<file path="config.mk">
export PLATFORM = asap7
export DESIGN_NAME = shader_color_fifo_flat
export DESIGN_NICKNAME = d
export VERILOG_FILES = /design/src/rtl/shader_color_fifo_pkg.sv /design/src/rtl/shader_color_fifo_if.sv /design/src/rtl/shader_color_fifo_sync_fifo_ram.sv /design/src/rtl/shader_color_fifo.sv /design/src/flat_wrapper.sv
export SDC_FILE = /design/constraint.sdc
export NUM_CORES = 1
export LEC_CHECK = 0
export BUFFER_PORTS_ARGS = -buffer_cell BUFx4_ASAP7_75t_R
export CAP_MARGIN = 40
export CORE_MARGIN = 1
export CORE_UTILIZATION = 55
export CORNER = TC
export CTS_CLUSTER_SIZE = 12
export DETAILED_ROUTE_END_ITERATION = 10
export PLACE_DENSITY_LB_ADDON = 0.1
export RECOVER_POWER = 50
export SLEW_MARGIN = 30
export SYNTH_ARGS = -nofsm -noshare
export SYNTH_HDL_FRONTEND = slang
export SYNTH_SLANG_ARGS = --single-unit
</file>
<file path="constraint.sdc">
# times in ps, capacitances in fF
create_clock -name clk -period 772 [get_ports clk]
set_input_delay 38.6 -clock clk [delete_from_list [all_inputs] [get_ports clk]]
set_output_delay 38.6 -clock clk [all_outputs]
set_load 0.5 [all_outputs]
</file>
<file path="src/rtl/shader_color_fifo_pkg.sv">
// Shared types and defaults for the shader colour FIFO: pixel layout and control states.
package shader_color_fifo_pkg;

    localparam int unsigned RGB_W = 24;
    localparam logic [RGB_W-1:0] FALLBACK_RGB_DEFAULT = 24'h101030;

    typedef struct packed {
        logic [7:0] r;
        logic [7:0] g;
        logic [7:0] b;
    } rgb_t;

    typedef enum logic [1:0] {
        StPrime    = 2'd0,
        StRun      = 2'd1,
        StUnderrun = 2'd2
    } state_e;

endpackage

</file>
<file path="src/rtl/shader_color_fifo_if.sv">
// Shader-to-display pixel interface: write side, read side and status.
interface shader_color_fifo_if #(
    parameter int unsigned ADDR_WIDTH = 4
) ();
    logic                  frame_start;
    logic [7:0]            red_in;
    logic [7:0]            green_in;
    logic [7:0]            blue_in;
    logic                  color_valid;
    logic                  afull;
    logic                  pix_req;
    logic [7:0]            red_out;
    logic [7:0]            green_out;
    logic [7:0]            blue_out;
    logic                  pix_out_valid;
    logic [ADDR_WIDTH:0]   level;
    logic                  underrun;
    logic [7:0]            overflow_cnt;

    modport slave (
        input  frame_start, red_in, green_in, blue_in, color_valid, pix_req,
        output afull, red_out, green_out, blue_out, pix_out_valid, level, underrun,
               overflow_cnt
    );

    modport master (
        output frame_start, red_in, green_in, blue_in, color_valid, pix_req,
        input  afull, red_out, green_out, blue_out, pix_out_valid, level, underrun,
               overflow_cnt
    );
endinterface

</file>
<file path="src/rtl/shader_color_fifo_sync_fifo_ram.sv">
// DEPTH x WIDTH dual-port storage: synchronous write, registered read (read-before-write).
module sync_fifo_ram #(
    parameter int unsigned DEPTH      = 16,
    parameter int unsigned ADDR_WIDTH = 4,
    parameter int unsigned WIDTH      = 24
) (
    input  logic                  clk,
    input  logic                  rst,
    input  logic                  i_we,
    input  logic [ADDR_WIDTH-1:0] i_waddr,
    input  logic [WIDTH-1:0]      i_wdata,
    input  logic                  i_re,
    input  logic [ADDR_WIDTH-1:0] i_raddr,
    output logic [WIDTH-1:0]      o_rdata
);

    logic [WIDTH-1:0] r_mem [DEPTH];
    logic [WIDTH-1:0] r_rdata;

    always_ff @(posedge clk) begin
        if (i_we) r_mem[i_waddr] <= i_wdata;
    end

    // Read data holds between reads so the consumer sees a stable pixel.
    always_ff @(posedge clk or posedge rst) begin
        if (rst)       r_rdata <= '0;
        else if (i_re) r_rdata <= r_mem[i_raddr];
    end

    assign o_rdata = r_rdata;

endmodule

</file>
<file path="src/rtl/shader_color_fifo.sv">
// Pixel FIFO between shader and display: priming, underrun fallback, per-frame flush.
module shader_color_fifo
    import shader_color_fifo_pkg::*;
#(
    parameter int unsigned      DEPTH        = 16,
    parameter int unsigned      ADDR_WIDTH   = 4,
    parameter int unsigned      PRIME_LEVEL  = 8,
    parameter int unsigned      AFULL_LEVEL  = 12,
    parameter logic [RGB_W-1:0] FALLBACK_RGB = FALLBACK_RGB_DEFAULT
) (
    input  logic                clk,
    input  logic                rst,
    shader_color_fifo_if.slave  bus_if
);

    localparam logic [ADDR_WIDTH:0] LVL_FULL  = (ADDR_WIDTH+1)'(DEPTH);
    localparam logic [ADDR_WIDTH:0] LVL_PRIME = (ADDR_WIDTH+1)'(PRIME_LEVEL);
    localparam logic [ADDR_WIDTH:0] LVL_AFULL = (ADDR_WIDTH+1)'(AFULL_LEVEL);

    state_e                r_state, w_state_d;
    logic [ADDR_WIDTH-1:0] r_wptr, r_rptr;
    logic [ADDR_WIDTH:0]   r_level, w_level_d;
    logic                  r_underrun, r_use_fb, r_pix_out_valid;
    logic [7:0]            r_ovf_cnt;

    logic w_empty, w_full, w_pop, w_push, w_drop, w_underrun_evt;
    rgb_t w_wr_px, w_rd_px, w_out_px;

    assign w_empty = (r_level == '0);
    assign w_full  = (r_level == LVL_FULL);

    // frame_start discards any same-cycle push or pop.
    assign w_pop          = bus_if.pix_req && (r_state == StRun) && !w_empty && !bus_if.frame_start;
    assign w_push         = bus_if.color_valid && !bus_if.frame_start && (!w_full || w_pop);
    assign w_drop         = bus_if.color_valid && !bus_if.frame_start && w_full && !w_pop;
    assign w_underrun_evt = bus_if.pix_req && (r_state == StRun) && w_empty && !bus_if.frame_start;

    assign w_wr_px = '{r: bus_if.red_in, g: bus_if.green_in, b: bus_if.blue_in};

    sync_fifo_ram #(
        .DEPTH      (DEPTH),
        .ADDR_WIDTH (ADDR_WIDTH),
        .WIDTH      (RGB_W)
    ) u_ram (
        .clk     (clk),
        .rst     (rst),
        .i_we    (w_push),
        .i_waddr (r_wptr),
        .i_wdata (w_wr_px),
        .i_re    (w_pop),
        .i_raddr (r_rptr),
        .o_rdata (w_rd_px)
    );

    always_comb begin
        w_state_d = r_state;
        if (bus_if.frame_start) begin
            w_state_d = StPrime;
        end else begin
            unique case (r_state)
                StPrime:    if (r_level >= LVL_PRIME) w_state_d = StRun;
                StRun:      if (w_underrun_evt) w_state_d = StUnderrun;
                StUnderrun: w_state_d = StUnderrun;
                default:    w_state_d = StPrime;
            endcase
        end
    end

    always_comb begin
        w_level_d = r_level;
        if (bus_if.frame_start)    w_level_d = '0;
        else if (w_push && !w_pop) w_level_d = r_level + 1'b1;
        else if (w_pop && !w_push) w_level_d = r_level - 1'b1;
    end

    always_ff @(posedge clk or posedge rst) begin
        if (rst) begin
            r_state         <= StPrime;
            r_wptr          <= '0;
            r_rptr          <= '0;
            r_level         <= '0;
            r_underrun      <= 1'b0;
            r_use_fb        <= 1'b0;
            r_pix_out_valid <= 1'b0;
            r_ovf_cnt       <= '0;
        end else begin
            r_state         <= w_state_d;
            r_level         <= w_level_d;
            r_pix_out_valid <= bus_if.pix_req;
            // Output source only changes on a request, so idle cycles hold the last colour.
            if (bus_if.pix_req) r_use_fb <= !w_pop;
            if (bus_if.frame_start) begin
                r_wptr     <= '0;
                r_rptr     <= '0;
                r_underrun <= 1'b0;
            end else begin
                if (w_push)         r_wptr     <= r_wptr + 1'b1;
                if (w_pop)          r_rptr     <= r_rptr + 1'b1;
                if (w_underrun_evt) r_underrun <= 1'b1;
            end
            if (w_drop && (r_ovf_cnt != 8'hFF)) r_ovf_cnt <= r_ovf_cnt + 8'd1;
        end
    end

    assign w_out_px = r_use_fb ? rgb_t'(FALLBACK_RGB) : w_rd_px;

    assign bus_if.red_out       = w_out_px.r;
    assign bus_if.green_out     = w_out_px.g;
    assign bus_if.blue_out      = w_out_px.b;
    assign bus_if.pix_out_valid = r_pix_out_valid;
    assign bus_if.level         = r_level;
    assign bus_if.afull         = (r_level >= LVL_AFULL);
    assign bus_if.underrun      = r_underrun;
    assign bus_if.overflow_cnt  = r_ovf_cnt;

endmodule
</file>
<file path="src/flat_wrapper.sv">
// flat-port wrapper written by rule: the top's interface ports become plain ports
module shader_color_fifo_flat import shader_color_fifo_pkg::*;
#(
    parameter int unsigned      DEPTH        = 16,
    parameter int unsigned      ADDR_WIDTH   = 4,
    parameter int unsigned      PRIME_LEVEL  = 8,
    parameter int unsigned      AFULL_LEVEL  = 12,
    parameter logic [RGB_W-1:0] FALLBACK_RGB = FALLBACK_RGB_DEFAULT
)
  (clk, rst, bus_if_frame_start, bus_if_red_in, bus_if_green_in, bus_if_blue_in, bus_if_color_valid, bus_if_pix_req, bus_if_afull, bus_if_red_out, bus_if_green_out, bus_if_blue_out, bus_if_pix_out_valid, bus_if_level, bus_if_underrun, bus_if_overflow_cnt);
  shader_color_fifo_if #(.ADDR_WIDTH(ADDR_WIDTH)) bus_if_i ();
  input  logic clk;
  input  logic rst;
  input wire logic [$bits(bus_if_i.frame_start)-1:0] bus_if_frame_start;
  input wire logic [$bits(bus_if_i.red_in)-1:0] bus_if_red_in;
  input wire logic [$bits(bus_if_i.green_in)-1:0] bus_if_green_in;
  input wire logic [$bits(bus_if_i.blue_in)-1:0] bus_if_blue_in;
  input wire logic [$bits(bus_if_i.color_valid)-1:0] bus_if_color_valid;
  input wire logic [$bits(bus_if_i.pix_req)-1:0] bus_if_pix_req;
  output wire logic [$bits(bus_if_i.afull)-1:0] bus_if_afull;
  output wire logic [$bits(bus_if_i.red_out)-1:0] bus_if_red_out;
  output wire logic [$bits(bus_if_i.green_out)-1:0] bus_if_green_out;
  output wire logic [$bits(bus_if_i.blue_out)-1:0] bus_if_blue_out;
  output wire logic [$bits(bus_if_i.pix_out_valid)-1:0] bus_if_pix_out_valid;
  output wire logic [$bits(bus_if_i.level)-1:0] bus_if_level;
  output wire logic [$bits(bus_if_i.underrun)-1:0] bus_if_underrun;
  output wire logic [$bits(bus_if_i.overflow_cnt)-1:0] bus_if_overflow_cnt;
  assign bus_if_i.frame_start = bus_if_frame_start;
  assign bus_if_i.red_in = bus_if_red_in;
  assign bus_if_i.green_in = bus_if_green_in;
  assign bus_if_i.blue_in = bus_if_blue_in;
  assign bus_if_i.color_valid = bus_if_color_valid;
  assign bus_if_i.pix_req = bus_if_pix_req;
  assign bus_if_afull = bus_if_i.afull;
  assign bus_if_red_out = bus_if_i.red_out;
  assign bus_if_green_out = bus_if_i.green_out;
  assign bus_if_blue_out = bus_if_i.blue_out;
  assign bus_if_pix_out_valid = bus_if_i.pix_out_valid;
  assign bus_if_level = bus_if_i.level;
  assign bus_if_underrun = bus_if_i.underrun;
  assign bus_if_overflow_cnt = bus_if_i.overflow_cnt;
  shader_color_fifo #(.DEPTH(DEPTH), .ADDR_WIDTH(ADDR_WIDTH), .PRIME_LEVEL(PRIME_LEVEL), .AFULL_LEVEL(AFULL_LEVEL), .FALLBACK_RGB(FALLBACK_RGB)) u_core (.clk(clk), .rst(rst), .bus_if(bus_if_i));
endmodule
</file>
=== Word level (Yosys, flattened, before mapping) ===
Memory sizes are Yosys's and may differ from the RTL's. A register that Yosys moved wholly into a read port is not among the register bits.
Index checks and enable logic that the tools add are counted.

* Register bits: 26
* Bits in latches: 0
* RAM bits: 384
* Memory bits (read-only): 0
* Input port bits: 29
* Word-level logic and storage cells: 63
* Memories: 1

* $add $sub $neg: 5
* $mul: 0
* Div/mod/pow operators: 0
* Order comparisons: 2
* Equal/unequal tests: 6
* Shifts and indexed selects: 0
* Multiplexer cells: 16
* Bitwise logic cells: 0
* Reductions and logical operators: 25

{| class="wikitable"
|+ Memory list
! memory !! words !! width !! rd ports !! clocked after Yosys merged registers in !! write ports !! RTL line !! RTL
|-
| u_core.u_ram.r_mem || 16 || 24 || 1 || 1 || 1 || shader_color_fifo_sync_fifo_ram.sv:17 || <nowiki>logic [WIDTH-1:0] r_mem [DEPTH];</nowiki>
|}

{| class="wikitable"
|+ Operator list
! kind !! number
|-
| $mux W24 || 1
|-
| $mux W4 || 4
|-
| $mux W5 || 3
|-
| $logic_and A1 B1 Y1 || 12
|-
| $ge A5 B4 Y1 const B || 2
|-
| $add A4 B1 Y4 const B || 2
|-
| $add A8 B1 Y8 const B || 1
|-
| $ne A8 B8 Y1 const B || 1
|-
| $mux W2 || 3
|-
| $ne A3 B2 Y1 const B || 2
|-
| $pmux W2 S3 || 1
|-
| $reduce_bool A2 Y1 || 3
|-
| $add A5 B1 Y5 const B || 1
|-
| $eq A5 B5 Y1 const B || 1
|-
| $logic_not A1 Y1 || 5
|-
| $logic_not A5 Y1 || 1
|-
| $sub A5 B1 Y5 const B || 1
|-
| $mux W1 || 4
|-
| $reduce_bool A3 Y1 || 1
|-
| $eq A2 B1 Y1 const B || 1
|-
| $eq A2 B2 Y1 const B || 1
|-
| $logic_not A2 Y1 || 1
|-
| $reduce_and A2 Y1 || 1
|-
| $logic_or A1 B1 Y1 || 1
|}

=== Depth between registers and ports, before layout ===
Gate-level depths: netlist (run 1).

* Depth in word-level cells: 11
* Mapped depth: 13
* Depth with buffers taken out: 11

=== Modules after synthesis ===
Synthesis (run 1) repeated with hierarchy kept, for this count alone.

* Cells, all modules: 2190
* Area total of the unflattened synthesis: 287.211 sq um

{| class="wikitable"
|+ Modules (own cells, without submodules)
! module !! instances !! cells an instance !! area each (sq um) !! seq. area each (sq um)
|-
| sync_fifo_ram || 1 || 2010 || 263.300 || 121.072
|-
| shader_color_fifo || 1 || 180 || 23.911 || 9.856
|}

=== Worst setup path after synthesis (run 1) ===
OpenSTA, ideal clock, no wires.

* Path type: reg2reg
* Start point: register u_core.r_level[2], in the netlist u_core.bus_if.level[2]
* End point: register u_core.r_level[3], in the netlist u_core.bus_if.level[3]
* Library setup time: 8.7 ps
* Data arrival time: 432.3 ps
* Setup slack: 331.0 ps
* Cell stages (with the launch flop): 12
* Buffers on the path: 0
* Cells stage by stage: DFFASRHQNx1 > AND4x2 > OR5x2 > AND3x4 > INVx2 > FAx1 > FAx1 > AND3x1 > NAND2x1 > OA211x2 > AND3x1 > AO32x1

* Longest elaborated chain between the ends: 9
* Elaborated cells between the ends (all ways): 18
* Those cells by class: 2 x add/sub; 1 x eq/ne; 3 x mux; 12 x reduce/logical

{| class="wikitable"
|+ Ends and longest elaborated chain
! item !! RTL line !! RTL
|-
| start, declared || shader_color_fifo.sv:22 || <nowiki>logic [ADDR_WIDTH:0] r_level, w_level_d;</nowiki>
|-
| start signal, assigned || shader_color_fifo.sv:88 || <nowiki>r_level <= w_level_d;</nowiki>
|-
| parallel branches: the longest is 9 deep, another holds $sub A5 B1 Y5 || n/a ||
|}

Parallel ways; which one is timed is not known. The select of a mux whose other input is x is not followed.
A chain may end at the register's enable or synchronous reset.

=== Final worst setup path (run 1) ===
* Start point: register u_core.r_level[4], in the netlist u_core.bus_if.level[4]
* End point: register u_core.r_level[3], in the netlist u_core.bus_if.level[3]

* Longest elaborated chain between the ends: 9
* Elaborated cells between the ends (all ways): 15
* Those cells by class: 1 x eq/ne; 2 x mux; 12 x reduce/logical

{| class="wikitable"
|+ Ends and longest elaborated chain
! item !! RTL line !! RTL
|-
| $logic_not A5 Y1 || shader_color_fifo.sv:29 || <nowiki>assign w_empty = (r_level == '0);</nowiki>
|-
| $logic_not A1 Y1 || shader_color_fifo.sv:33 || <nowiki>assign w_pop = bus_if.pix_req && (r_state == StRun) && !w_empty && !bus_if.frame_start;</nowiki>
|-
| $logic_and A1 B1 Y1 (2 in a row) || shader_color_fifo.sv:33 ||
|-
| $logic_or A1 B1 Y1 || shader_color_fifo.sv:34 || <nowiki>assign w_push = bus_if.color_valid && !bus_if.frame_start && (!w_full || w_pop);</nowiki>
|-
| $logic_and A1 B1 Y1 || shader_color_fifo.sv:34 ||
|-
| $logic_and A1 B1 Y1 / $logic_not A1 Y1 (equally long branches) || shader_color_fifo.sv:72, shader_color_fifo.sv:73 ||
|-
| $mux W5 / $logic_and A1 B1 Y1 (equally long branches) || shader_color_fifo.sv:72, shader_color_fifo.sv:73 ||
|-
| $mux W5 / $reduce_bool A3 Y1 (equally long branches) || n/a ||
|}

Parallel ways exist; a longest one is shown, timed or not.

==> results, run 1 <==
- The number of sinks on the clock net is 434.
- The first-pass iteration count of the detailed router is 4.
- The library cell used most frequently in the layout, excluding fill and tap cells, is DFFHQNx1_ASAP7_75t_R.
- The via count of the routed design is 20200.
- The kind of launch point of the worst setup path is a register.
- Wires add up to 6470 um.
- The ratio of total power to cell area is 6700 nW/um2.
- The share of total power consumed by net switching is 0.278.
- Of the total power, registers draw 0.449.
- The count of nets left with antenna violations after detail routing is 0.
- Of the cells placed in the final design, the portion with a size suffix greater than 1 is 0.243.
- The CTS tree is built.
- The global-route usage over all layers is 0.120.
- The floorplan step defined a die boundary enclosing 642 um2.
- The design area is 321 um2.
- In this design, the stage delay of the slowest critical-path cell is 89 ps.
- The fraction of the mapped netlist area in compound gates is 0.233.
- 0 antenna diodes ended up in the layout.
- The horizontal die dimension is 25.3 um.
- The I/O pin count is 69.
- The first global-routing pass estimated 9800 um of wire.
- The arrival time at the worst endpoint is 592 ps.
- Entering global routing, the biggest net connects 146 pins.
- The buffer depth of the longest clock path is 3.
- Synthesis produced 2336 cells.
- The post-route clock skew is 11.2 ps.
- The synthesized flop and latch total is 434.
- The root buffer cell chosen for the clock tree is BUFx8_ASAP7_75t_R.
- For this configuration, the core starts out at a cell density of 0.554.
- The switching power summed over all nets is 598 uW.
- Clock tree synthesis inserted a total of 42 buffers.
- Post-CTS timing repair inserted 0 buffers for setup.
- Along the worst path, the maximum fanout reaches 22.
- The analysis attributes to cell leakage a power of 301 nW.
- The combined buffer and inverter count along the critical path is 2.
- From synthesis to final layout, the design area changed by 7.12%.
- The final total negative setup slack is 0 ps.
- The count of instances resized after the clock tree is built is 0.
- Setup repair after global routing left no endpoint under its margin.
- Of the total synthesized cell area, the portion taken by full adders, half adders and majority gates is 0.00136.
- Traced cell by cell, the critical path runs through INVx1 > NAND2x1 > AND3x4 > INVx2 > FAx1 > FAx1 > AND3x1 > NAND2x1 > OA211x2 > AND3x1 > AO32x1.
- Of the total power, combinational logic draws 0.251.
- Clock latency on the worst-skew pair, taken at its later pin, is 99 ps.
- The area inside the core boundary is 540 um2.
- The DRC violation total after the first TritonRoute iteration is 486.
- The global route total overflow is 0.
- In this run the cell area measured after placement is 303 um2.
- Of the total synthesized cell area, the portion taken by AND, OR, NAND and NOR gates is 0.230.
- Internal power comes to 1.55 mW.
- The relative contribution of the clock network to total power is 0.300.
- The worst min-delay path class is in -> reg.
- At the pin with the least slew margin, the transition time is 265 ps.
- The max-slew violation total from the final report was 0.
- The run finished with clean final reports.
- The post-layout minimum cycle time is 517 ps.
- The share of synthesized area occupied by flip-flops and latches is 0.437.
- The final worst-path cycle share is 0.670.
- The final hold violation count is 0.
- At the end of routability-driven placement, the weighted congestion stood at 0.554.
- The clock transition at the registers of the reported paths is 13 ps.
- The dominant delay contributor by cell family on the critical path is simple AND/OR/NAND/NOR gates.
- In this run the core area contains 86 standard-cell rows.
- The M4 wirelength from detailed routing is 629 um.
- The max-capacitance violation count is 0.
- The H-tree was split into 2 levels.
- The number of remaining DRC errors is 0.
- The count of warnings emitted by yosys is 1.
- Static timing analysis puts the maximum clock frequency at 1.93 GHz.
- The number of vias per cell is 7.82.
- The worst relative slew slack is 0.171.
- Of the total synthesized cell area, the portion taken by XOR and XNOR cells is 0.00487.
- The standard cell with the maximum stage delay on the critical path is DFFASRHQNx1_ASAP7_75t_R.
- The number of global-route vias before repair is 18000.
- The peak supply drop is 1.93 mV.
- The M2 wire length is 2640 um.
- After synthesis, the mean cell area works out to 0.128 um2.
- The critical path is of the reg -> reg type.
- The count of buffers from port buffering is 68.
- The category of the worst setup path capture point is a register.
- The half-perimeter wire length after placement is 4000 um.
- After detailed routing, the M3 layer carries 3050 um of wire.
- The cell area that synthesis handed to floorplanning was 300 um2.
- Setup violations remaining at the end of the flow were counted as 0.
- At the end of the flow, the number of nets in the layout was 2417.
- The average wire per cell in the routed design is 2.51 um.
- The main combinational cell family by area after synthesis is compound AO/OA/AOI/OAI gates.
- In the layout the commonest cells are DFFHQNx1_ASAP7_75t_R, AO21x1_ASAP7_75t_R, NOR2x1_ASAP7_75t_R.
- STA puts the critical path data required time at 847 ps.
- The number of library cell types mapped by synthesis is 39.
- The die extent in y is 25.3 um.
-- power groups by stage --
stage               Combinational (mW)  Sequential (mW)  Clock, mW
floorplan                        0.478            0.964          0
global placement                 0.522            0.979          0
detailed placement               0.533            0.980          0
CTS                              0.539            0.965      0.649
global route                     0.566            0.971      0.672
finish                           0.540            0.964      0.645
-- layer usage --
layer	global-route usage	up-vias	part of all wire
M7	0	-	0
M6	0	0	0
M5	0.0216	0	0.023
M4	0.0286	113	0.097
M3	0.238	1160	0.47
M2	0.295	11100	0.41
M1	-	7796	-
-- cells by family after synthesis --
logic type / Yosys count
and+or+nand+nor: 773
xor gates and xnor gates: 9
adders and majority gates: 2
other: 1
AOI/OAI and AO/OA: 688
DFF: 434
buffers and inverters: 429
-- sequential cells by signal (all words and copies together) (netlist names) --
register                     cells
u_core.r_state                   2
u_core.u_ram.o_rdata            24
u_core.r_rptr                    4
u_core.bus_if.pix_out_valid      1
u_core.r_use_fb                  1
u_core.bus_if.level              5
u_core.bus_if.underrun           1
u_core.bus_if.overflow_cnt       8
u_core.r_wptr                    4
u_core.u_ram.r_mem             384
-- what timing repair did --
item                                    CTS  global route
hold buffers                             41             3
hold endpoints to repair                389             8
endpoints found under the setup margin    0             0
-- path summary, 6_finish.rpt --
kind	slack [ps]	start	depth (start not counted)	endpoint
worst max-delay path	255	u_core.bus_if.level[4]$_DFFE_PP0P_	11	u_core.bus_if.level[3]$_DFFE_PP0P_
worst min-delay path	4	bus_if_blue_in[4]	3	u_core.u_ram.r_mem[11][4]$_DFFE_PP_
worst max register to register	255	u_core.bus_if.level[4]$_DFFE_PP0P_	11	u_core.bus_if.level[3]$_DFFE_PP0P_
worst min register to register	60	u_core.bus_if.overflow_cnt[7]$_DFFE_PP0P_	1	u_core.bus_if.overflow_cnt[7]$_DFFE_PP0P_
max in group asynchronous	561	rst	8	u_core.u_ram.o_rdata[20]$_DFFE_PP0P_
min in group asynchronous	21	rst	6	u_core.bus_if.level[0]$_DFFE_PP0P_
-- worst reg2reg max path: stages, from the launching register on --
cell,delay [ps]
DFFASRHQNx1_ASAP7_75t_R,89
INVx1_ASAP7_75t_R,41
NAND2x1_ASAP7_75t_R,87
AND3x4_ASAP7_75t_R,53
INVx2_ASAP7_75t_R,11
FAx1_ASAP7_75t_R,42
FAx1_ASAP7_75t_R,54
AND3x1_ASAP7_75t_R,32
NAND2x1_ASAP7_75t_R,10
OA211x2_ASAP7_75t_R,28
AND3x1_ASAP7_75t_R,24
AO32x1_ASAP7_75t_R,26
-- final cells by class --
type                    count  area (um2)
fillers                  2839         220
multi-input cells        1472         141
flip-flops and latches    434         131
repair buffers            158        17.1
clock buffers              63        14.3
inverters                 228        10.0
well taps                 172        5.02
tie cells                  50        2.19
clock inverters             4       0.816
-- Yosys cell counts --
cell type | n | area [um2]
AO21x1_ASAP7_75t_R | 346 | 30.3
AND2x4_ASAP7_75t_R | 1 | 0.146
AO33x2_ASAP7_75t_R | 1 | 0.146
AO221x1_ASAP7_75t_R | 24 | 3.50
TIEHIx1_ASAP7_75t_R | 1 | 0.0437
OR4x1_ASAP7_75t_R | 9 | 0.919
BUFx4_ASAP7_75t_R | 1 | 0.102
DFFASRHQNx1_ASAP7_75t_R | 50 | 19.0
NAND3x1_ASAP7_75t_R | 1 | 0.160
AO32x1_ASAP7_75t_R | 3 | 0.350
AO211x2_ASAP7_75t_R | 3 | 0.700
XNOR2x2_ASAP7_75t_R | 8 | 1.28
NAND2x2_ASAP7_75t_R | 2 | 0.292
BUFx6f_ASAP7_75t_R | 35 | 5.10
AND4x2_ASAP7_75t_R | 1 | 0.117
OR2x2_ASAP7_75t_R | 2 | 0.175
AND2x2_ASAP7_75t_R | 55 | 4.81
INVx1_ASAP7_75t_R | 226 | 9.89
AND5x1_ASAP7_75t_R | 3 | 0.350
OA21x2_ASAP7_75t_R | 101 | 10.3
AND3x1_ASAP7_75t_R | 36 | 3.15
XNOR2x1_ASAP7_75t_R | 1 | 0.175
BUFx3_ASAP7_75t_R | 50 | 4.37
AND3x4_ASAP7_75t_R | 1 | 0.204
NAND2x1_ASAP7_75t_R | 254 | 22.2
NOR2x1_ASAP7_75t_R | 294 | 25.7
OR5x1_ASAP7_75t_R | 4 | 0.467
INVx2_ASAP7_75t_R | 2 | 0.117
AND4x1_ASAP7_75t_R | 29 | 2.96
AOI21x1_ASAP7_75t_R | 1 | 0.117
OAI21x1_ASAP7_75t_R | 25 | 2.92
NOR3x1_ASAP7_75t_R | 1 | 0.160
BUFx2_ASAP7_75t_R | 115 | 8.38
FAx1_ASAP7_75t_R | 2 | 0.408
AO31x2_ASAP7_75t_R | 1 | 0.233
OA211x2_ASAP7_75t_R | 183 | 21.3
OR3x1_ASAP7_75t_R | 79 | 6.91
DFFHQNx1_ASAP7_75t_R | 384 | 112
OR5x2_ASAP7_75t_R | 1 | 0.131
-- metrics by stage --
stage,hold WS [ps],setup WS (ps),utilization,power (mW),cells
after CTS,0.415,301,0.594,2.15,2575
after global placement,57.0,290,0.551,1.50,2442
after floorplan,28.2,331,-,1.44,2385
after global routing,0.443,235,0.594,2.21,2581
after detailed placement,57.1,288,0.561,1.51,2467
final,3.77,255,0.594,2.15,2581
No activity file was read; power rests on OpenSTA's default activity.
==> run 2, diff against run 1 <==
--- a/config.mk
+++ b/config.mk
@@ -5,6 +5,7 @@
 export SDC_FILE = /design/constraint.sdc
 export NUM_CORES = 1
 export LEC_CHECK = 0
+export ABC_AREA = 1
 export BUFFER_PORTS_ARGS = -buffer_cell BUFx4_ASAP7_75t_R
 export CAP_MARGIN = 40
 export CORE_MARGIN = 1
==> constraint.sdc (replaced) <==
# times in ps, capacitances in fF
create_clock -name clk -period 515 [get_ports clk]
set_input_delay 25.75 -clock clk [delete_from_list [all_inputs] [get_ports clk]]
set_output_delay 25.75 -clock clk [all_outputs]
set_load 0.5 [all_outputs]
==> results, run 2 <==
- The die extent in y was 26.0 um (+2.5%).
- The leakage power summed over all cells is 317 nW (+5.5%).
- The average wire per cell in the routed design is 2.68 um (+6.8%).
- The final total negative setup slack is 0 ps (unchanged).
- The internal power component was 2.28 mW (+47%).
- The most common flop cell mapped by yosys is DFFHQNx1_ASAP7_75t_R.
- In the post-synthesis netlist, the cell with the most instances is AO21x1_ASAP7_75t_R.
- The DRC violation total after the first TritonRoute iteration was 309 (-36%).
- The initial core utilization is 0.556 (+0.00159).
- The arrival time at the worst endpoint came to 539 ps (-53 ps).
- The M4 wirelength from detailed routing is 688 um (+9.4%).
- The combined buffer and inverter count along the critical path is 1 (-1).
- The final routed wirelength across all metal layers is 7200 um (+11%).
- The H-tree depth is 2 (unchanged).
- The max-capacitance violation count is 0 (unchanged).
- The global-route usage over all layers is 0.128 (+0.00876).
- The async set-reset flop share out of synthesis is 0.115 (unchanged).
- The count of mapped cells out of synthesis came to 2430 (+4.0%).
- Following the worst setup path forward leads to its endpoint at u_core.u_ram.r_mem[1][18]$_DFFE_PP_.
- The synthesized flop and latch total was 434 (unchanged).
- The ratio of total power to cell area is 9840 nW/um2 (+47%).
- The horizontal die dimension is 26.0 um (+2.5%).
- The amount of wire on M3 after detailed routing is 3670 um (+20%).
- The final worst-path cycle share is 0.896 (+0.226).
- The clock transition at the registers of the reported paths is 12 ps (about the same).
- The I/O pin count came to 69 (unchanged).
- The portion of total power attributed to sequential cells is 0.425 (-0.024).
- The slew of the pin with the lowest slew margin is 306 ps (+40.5 ps).
- The category of the worst setup path capture point is a register.
- The slowest stage of the critical path belongs to the cell BUFx2_ASAP7_75t_R.
- The library cells used most frequently in the layout, excluding fill and tap cells, are AO21x1_ASAP7_75t_R, OAI21x1_ASAP7_75t_R, DFFHQNx1_ASAP7_75t_R.
- The number of rows created at floorplan is 88 (+2.3%).
- The area fraction of the dominant cell type after synthesis was 0.354 (-0.0194).
- Leaving out fill and tap cells, the most frequent cell in the layout is AO21x1_ASAP7_75t_R.
- The required time reported for the critical path endpoint is 592 ps (-255 ps).
- The overall power of the completed layout is 3.30 mW (+54%).
- The final weighted congestion in routability-driven placement came to 0.567 (+2.3%).
- The number of cell instances on the worst register-to-register path is 8 (-3).
- The count of warnings emitted by yosys is 1 (unchanged).
- The post-layout minimum cycle time is 461 ps (-55.7 ps).
- The post-route clock skew came to 9.26 ps (-1.94 ps).
- The maximum fanout encountered on the critical timing path came to 32 (+45%).
- In this run the worst setup path begins at u_core.bus_if.level[2]$_DFFE_PP0P_.
- The cell sitting at the root of the clock tree is a BUFx8_ASAP7_75t_R.
- The critical path's most frequent cell is NAND2x1_ASAP7_75t_R.
- The register with the most flip-flops in the final layout is u_core.u_ram.r_mem.
- The flow ran to the end, and the final reports show no timing, DRC or antenna violations.
- The count of nets left with antenna violations after detail routing is 0 (unchanged).
- The share of synthesized area occupied by flip-flops and latches is 0.414 (-0.0227).
- The share of total power consumed by net switching is 0.309 (+0.0307).
- The largest net degree at the start of global routing is 162 (+11%).
- The setup slack at placement is 88.2 ps (-200 ps).
- Traced cell by cell, the critical path runs through NAND2x1 > NOR3x2 > AOI21x1 > AND3x4 > NAND2x1 > BUFx2 > NAND2x1 > OAI21x1.
- The maximum operating frequency is 2.17 GHz (+12%).
- The dominant delay contributor by cell family on the critical path is simple AND/OR/NAND/NOR gates.
- The M2 wire length is 2710 um (+2.9%).
- The startpoint identified for the worst register-to-register timing path is u_core.bus_if.level[2]$_DFFE_PP0P_.
- The peak supply drop is 3.03 mV (+57%).
- The clock insertion delay at the later pin of the skew report came to 94 ps (-5 ps).
- The detailed router used layers up to and including M5.
- The largest stage delay on the critical path is 90 ps (about the same).
- The global route total overflow came to 0 (unchanged).
- The synthesis-to-layout area growth is 6.25%.
- The area inside the core boundary is 568 um2 (+5.2%).
- The diode insertion count for antenna repair is 0 (unchanged).
- The layout net count is 2526 (+4.5%).
- The part of the total power dissipated in combinational logic is 0.282 (+0.031).
- The synthesized cell area is 316 um2 (+5.5%).
- The global-route wire length before repair is 10900 um (+11%).
- The synthesized area per cell is 0.130 um2 (+1.4%).
- The CTS buffer count is 42 (unchanged).
- The most area-hungry cell type in the Yosys netlist is DFFHQNx1_ASAP7_75t_R.
- The setup violation total in the final timing report was 0 (unchanged).
- The first-pass iteration count of the detailed router came to 4 (unchanged).
- Setup repair after global routing left no endpoint under its margin.
- TritonCTS built the clock tree.
- The count of instances resized after the clock tree is built came to 0 (unchanged).
- The worst relative slew slack came to 0.0439 (-0.127).
- The slack of the worst reg-to-reg path is 54 ps (-201 ps).
- The number of library cell types mapped by synthesis is 38 (-2.6%).
- The flip-flop count of the largest register, all copies and words added is 384 (unchanged).
- The number of sinks on the clock net is 434 (unchanged).
- The number of vias per cell is 7.88 (+0.76%).
- The number of remaining DRC errors is 0 (unchanged).
- The fraction of final layout cells with drive strength greater than 1 is 0.135 (-0.108).
- The die footprint was 674 um2 (+5.0%).
- The max-slew violation total from the final report is 0 (unchanged).
- The kind of launch point of the worst setup path is a register.
- The via count of the routed design is 21200 (+5.1%).
- The half-perimeter wire length after placement is 4420 um (+11%).
- The worst setup slack after layout came to 53.6 ps (-201 ps).
- In this run the critical register-to-register path is captured at u_core.u_ram.r_mem[1][18]$_DFFE_PP_.
- The switching power summed over all nets is 1.02 mW (+71%).
- The total number of cells along the worst setup path is 8 (-3).
- The count of buffers from port buffering is 68 (unchanged).
- The buffer depth of the longest clock path is 3 (unchanged).
- By area the synthesized netlist is led by DFFHQNx1_ASAP7_75t_R, OAI21x1_ASAP7_75t_R, AO21x1_ASAP7_75t_R.
- The relative contribution of the clock network to total power is 0.293 (-0.007).
- By count the netlist is led by AO21x1_ASAP7_75t_R, OAI21x1_ASAP7_75t_R, DFFHQNx1_ASAP7_75t_R.
- The number of global-route vias before repair is 19200 (+7.2%).
- The path class of the tightest hold or removal check is in -> reg.
- The category of the critical setup timing path is reg -> reg.
- The final hold violation count was 0 (unchanged).
## run 2: cell count changes after synthesis, moves of 27 or more
cell                 previous run  this run
OAI21x1_ASAP7_75t_R            25       393
NOR2x1_ASAP7_75t_R            294        50
OA211x2_ASAP7_75t_R           183         1
AO21x1_ASAP7_75t_R            346       469
NAND2x1_ASAP7_75t_R           254       344
OA21x2_ASAP7_75t_R            101        25
AOI21x1_ASAP7_75t_R             1        76
OR3x1_ASAP7_75t_R              79        15
INVx1_ASAP7_75t_R             226       282
BUFx3_ASAP7_75t_R              50        15
AND4x1_ASAP7_75t_R             29         1
BUFx2_ASAP7_75t_R             115       142
## run 2: worst min path at each step
stage | start | end | depth (start not counted)
2_1_floorplan | bus_if_pix_req | u_core.bus_if.pix_out_valid$_DFF_PP0_ | 0
3_3_place_gp | bus_if_pix_req | u_core.bus_if.pix_out_valid$_DFF_PP0_ | 1
3_5_place_dp | bus_if_pix_req | u_core.bus_if.pix_out_valid$_DFF_PP0_ | 1
4_1_cts | bus_if_frame_start | u_core.bus_if.underrun$_DFFE_PP0P_ | 4
5_1_grt | bus_if_green_in[6] | u_core.u_ram.r_mem[8][14]$_DFFE_PP_ | 5
6_report | bus_if_green_in[6] | u_core.u_ram.r_mem[8][14]$_DFFE_PP_ | 5
## run 2: power groups by stage
stage / combinational (mW) / clock [mW] / sequential, mW
after global placement: 0.901 / 0 / 1.43
after floorplan: 0.796 / 0 / 1.41
after global routing: 0.978 / 1.00 / 1.41
after detailed placement: 0.911 / 0 / 1.43
after CTS: 0.916 / 0.972 / 1.40
final: 0.931 / 0.968 / 1.40
## run 2: worst register-to-register path: stages, from the launching register on
cell and delay (ps):
DFFASRHQNx1_ASAP7_75t_R 79, NAND2x1_ASAP7_75t_R 46, NOR3x2_ASAP7_75t_R 23, AOI21x1_ASAP7_75t_R 46, AND3x4_ASAP7_75t_R 71, NAND2x1_ASAP7_75t_R 25, BUFx2_ASAP7_75t_R 90, NAND2x1_ASAP7_75t_R 48
OAI21x1_ASAP7_75t_R 16
## run 2: layout make-up
class	instances	area (um2)
fill	2974	233
multi-input combinational	1506	152
sequential	434	131
timing repair buffer	175	18.0
clock buffer	62	14.4
inverter	286	12.7
tap	176	5.13
tie	50	2.19
clock inverter	2	0.292
## run 2: layer usage
metal  up-vias  global-route usage
M4         126              0.0238
M3        1151               0.277
M1        8017                   -
M7           -                   0
M2       11900               0.302
M5           0              0.0177
M6           0                   0
## run 2: cell families after synthesis
group	count (synthesis)	share of synthesized area
XOR/XNOR	8	0.00406
adder cells (fa/ha/maj)	2	0.00129
AO/OA/AOI/OAI	1006	0.335
other	1	0.000138
flip-flops	434	0.414
buffers and inverters	489	0.103
AND/OR/NAND/NOR	490	0.142
## run 2: what timing repair did
| action | 4_1_cts | 5_1_grt |
|---|---|---|
| endpoints found under the hold margin | 68 | 28 |
| setup endpoints to repair | 0 | 0 |
| hold buffers | 15 | 16 |
| setup buffers | 0 | 0 |
## run 2: through the flow
step	cells	hold slack, ps	utilization	instance area (um2)
5_1_grt	2691	1.38	0.591	336
3_5_place_dp	2577	44.3	0.557	317
6_report	2691	6.24	0.591	336
3_3_place_gp	2571	44.4	0.555	315
4_1_cts	2656	2.65	0.585	332
2_1_floorplan	2479	15.4	-	318
==> run 3, diff against run 2 <==
--- a/config.mk
+++ b/config.mk
@@ -11,6 +11,8 @@
 export CORE_MARGIN = 1
 export CORE_UTILIZATION = 55
 export CORNER = TC
+export CTS_BUF_LIST = BUFx8_ASAP7_75t_R BUFx16f_ASAP7_75t_R
+export CTS_CLUSTER_DIAMETER = 30
 export CTS_CLUSTER_SIZE = 12
 export DETAILED_ROUTE_END_ITERATION = 10
 export PLACE_DENSITY_LB_ADDON = 0.1
==> results, run 3 (synthesis gave the netlist of run 2 again) <==
- The run finished with clean final reports.
- The global routing stage identified its most utilized layer as M2.
- The final hold violation count is 0 (unchanged).
- The fraction of final layout cells with drive strength greater than 1 is 0.128 (-0.00755).
- The largest stage delay on the critical path is 90 ps (about the same).
- The global-route usage over all layers is 0.128 (about the same).
- The diode insertion count for antenna repair is 0 (unchanged).
- The worst min-delay path class is in -> reg.
- The slack of the worst reg-to-reg path is 54 ps (about the same).
- The initial core utilization came to 0.556 (unchanged).
- The worst register-to-register path ends at u_core.u_ram.r_mem[1][18]$_DFFE_PP_.
- The max-slew violation total from the final report was 0 (unchanged).
- The die extent in y is 26.0 um (unchanged).
- The CTS tree is built.
- The post-placement cell area is 317 um2 (unchanged).
- u_core.u_ram.r_mem holds more flip-flops than any other register.
- The DRC violation total after the first TritonRoute iteration is 265 (-14%).
- The M4 wirelength from detailed routing came to 678 um (-1.5%).
- The max-capacitance violation count is 0 (unchanged).
- The setup violation total in the final timing report is 0 (unchanged).
- The final worst-path cycle share came to 0.895 (about the same).
- The clock transition at the registers of the reported paths is 12 ps (about the same).
- The I/O pin count is 69 (unchanged).
- STA classifies the critical path startpoint as a register.
- The final weighted congestion in routability-driven placement came to 0.567 (unchanged).
- The global-route wire length before repair came to 10900 um (about the same).
- The number of sinks on the clock net was 434 (unchanged).
- The footprint of the flip-flops and latches was 131 um2 (unchanged).
- The final total negative setup slack was 0 ps (unchanged).
- The critical path ends at u_core.u_ram.r_mem[1][18]$_DFFE_PP_.
- The arrival time at the worst endpoint is 539 ps (about the same).
- The combined buffer and inverter count along the critical path came to 1 (unchanged).
- The area inside the core boundary is 568 um2 (unchanged).
- The global route total overflow is 0 (unchanged).
- The average wire per cell in the routed design is 2.68 um (about the same).
- The flip-flop count of the largest register, all copies and words added is 384 (unchanged).
- The via count of the routed design was 21300 (+0.40%).
- The first-pass iteration count of the detailed router is 4 (unchanged).
- The number of placed instances with taps included is 2577 (unchanged).
- The number of global-route vias before repair came to 19200 (-0.010%).
- The total number of cells along the worst setup path came to 8 (unchanged).
- The final core utilization is 0.590 (-0.000975).
- The critical path goes through NAND2x1 > NOR3x2 > AOI21x1 > AND3x4 > NAND2x1 > BUFx2 > NAND2x1 > OAI21x1.
- The maximum fanout encountered on the critical timing path came to 32 (unchanged).
- The global routing usage on M2 is 0.302 (about the same).
- The ratio of total power to cell area is 9770 nW/um2 (-0.67%).
- The half-perimeter wire length after placement is 4420 um (unchanged).
- The horizontal die dimension is 26.0 um (unchanged).
- The count of buffers from port buffering was 68 (unchanged).
- The layout net count is 2526 (unchanged).
- The number of cell instances on the worst register-to-register path is 8 (unchanged).
- The maximum operating frequency came to 2.17 GHz (about the same).
- The startpoint of the worst-slack reg-to-reg timing path is u_core.bus_if.level[2]$_DFFE_PP0P_.
- The count of instances resized after the clock tree is built is 0 (unchanged).
- The final routed wirelength across all metal layers was 7200 um (about the same).
- For this design, the slowest cell found on the critical path is BUFx2_ASAP7_75t_R.
- The number of inserted filler cells in the final layout is 2980 (+0.20%).
- The peak supply drop was 3.26 mV (+7.7%).
- The most common cell after layout, fill and taps aside is AO21x1_ASAP7_75t_R.
- Leaving out fill and tap cells, the most frequent cells in the layout are AO21x1_ASAP7_75t_R, OAI21x1_ASAP7_75t_R, DFFHQNx1_ASAP7_75t_R.
- The count of nets left with antenna violations after detail routing is 0 (unchanged).
- The number of remaining DRC errors is 0 (unchanged).
- In this design, the critical path's most frequently occurring cell is NAND2x1_ASAP7_75t_R.
- The number of rows created at floorplan is 88 (unchanged).
- The number of hold buffers added after CTS came to 15 (unchanged).
- The clock root buffer is BUFx8_ASAP7_75t_R.
- The CTS buffer count came to 42 (unchanged).
- The buffer depth of the longest clock path is 3 (unchanged).
- The dominant delay contributor by cell family on the critical path is simple AND/OR/NAND/NOR gates.
- The die footprint is 674 um2 (unchanged).
- The category of the critical setup timing path is reg -> reg.
- The M2 wire length was 2730 um (+0.63%).
- The H-tree depth came to 2 (unchanged).
- The number of setup buffers added after CTS is 0 (unchanged).
- The clock insertion delay at the later pin of the skew report is 95 ps (about the same).
- The worst relative slew slack was 0.0333 (-0.0106).
- The post-route clock skew was 10.1 ps (+0.854 ps).
- The largest net degree at the start of global routing came to 162 (unchanged).
- The number of standard cells in the layout, taps in and fillers out is 2691 (unchanged).
- The required time reported for the critical path endpoint was 593 ps (about the same).
- The number of vias per cell is 7.91 (+0.40%).
- The fraction of M3 tracks used by global routing came to 0.277 (about the same).
- The worst setup path is captured at a register.
- The slew of the pin with the lowest slew margin is 309 ps (+3.38 ps).
- The multi-input logic area is 152 um2 (unchanged).
- Setup repair after global routing left no endpoint under its margin.
- Relative to the synthesized area, the layout overhead comes to 6.07%.
- The critical path launch point is u_core.bus_if.level[2]$_DFFE_PP0P_.
- The post-layout minimum cycle time is 461 ps (-0.323 ps).
- The amount of wire on M3 after detailed routing is 3660 um (about the same).
- The leakage power summed over all cells was 316 nW (-0.26%).
- The routing usage on M4 is 0.0242 (+0.000459).
- The design area came to 335 um2 (-0.17%).
run 3: cell count changes in the layout (fill, tap and decap cells not counted):
cell / before / now
BUFx2_ASAP7_75t_R: 70 / 51
INVx1_ASAP7_75t_R: 278 / 297
run 3: how the worst min path moves through the flow:
stage,start,to,slack (ps),cells after the start
after CTS,bus_if_frame_start,u_core.bus_if.underrun$_DFFE_PP0P_,3,4
after global placement,bus_if_pix_req,u_core.bus_if.pix_out_valid$_DFF_PP0_,44,1
final,bus_if_frame_start,u_core.bus_if.underrun$_DFFE_PP0P_,6,4
after detailed placement,bus_if_pix_req,u_core.bus_if.pix_out_valid$_DFF_PP0_,44,1
after global routing,bus_if_green_in[6],u_core.u_ram.r_mem[8][14]$_DFFE_PP_,1,5
after floorplan,bus_if_pix_req,u_core.bus_if.pix_out_valid$_DFF_PP0_,15,0
run 3: area by class of cell:
class                   count  area share
inverters                 286      0.0378
tie cells                  50     0.00653
multi-input cells        1506       0.454
clock inverters            21     0.00335
well taps                 176      0.0153
clock buffers              43      0.0390
flip-flops and latches    434       0.391
repair buffers            175      0.0537
run 3: metal layers:
metal	part of all wire	vias up
M1	-	8017
M2	0.38	12000
M3	0.51	1161
M4	0.094	122
M5	0.018	0
M6	0	0
M7	0	-
run 3: worst reg2reg max path: stages (launching register included):
cell                     delay [ps]
DFFASRHQNx1_ASAP7_75t_R          79
NAND2x1_ASAP7_75t_R              46
NOR3x2_ASAP7_75t_R               23
AOI21x1_ASAP7_75t_R              46
AND3x4_ASAP7_75t_R               70
NAND2x1_ASAP7_75t_R              25
BUFx2_ASAP7_75t_R                90
NAND2x1_ASAP7_75t_R              48
OAI21x1_ASAP7_75t_R              16
run 3: through the flow:
step / hold slack (ps) / worst slack [ps] / power (mW)
finish: 5.88 / 53.9 / 3.28
global placement: 44.4 / 92.9 / 2.33
floorplan: 15.4 / 124 / 2.20
CTS: 2.60 / 77.6 / 3.26
global route: 1.48 / 36.3 / 3.36
detailed placement: 44.3 / 88.2 / 2.34
run 3: power by group:
part	leakage [nW]	switching [mW]	internal, mW
logic	202	0.527	0.404
registers	93.1	0.0997	1.30
clock network	21.5	0.396	0.544
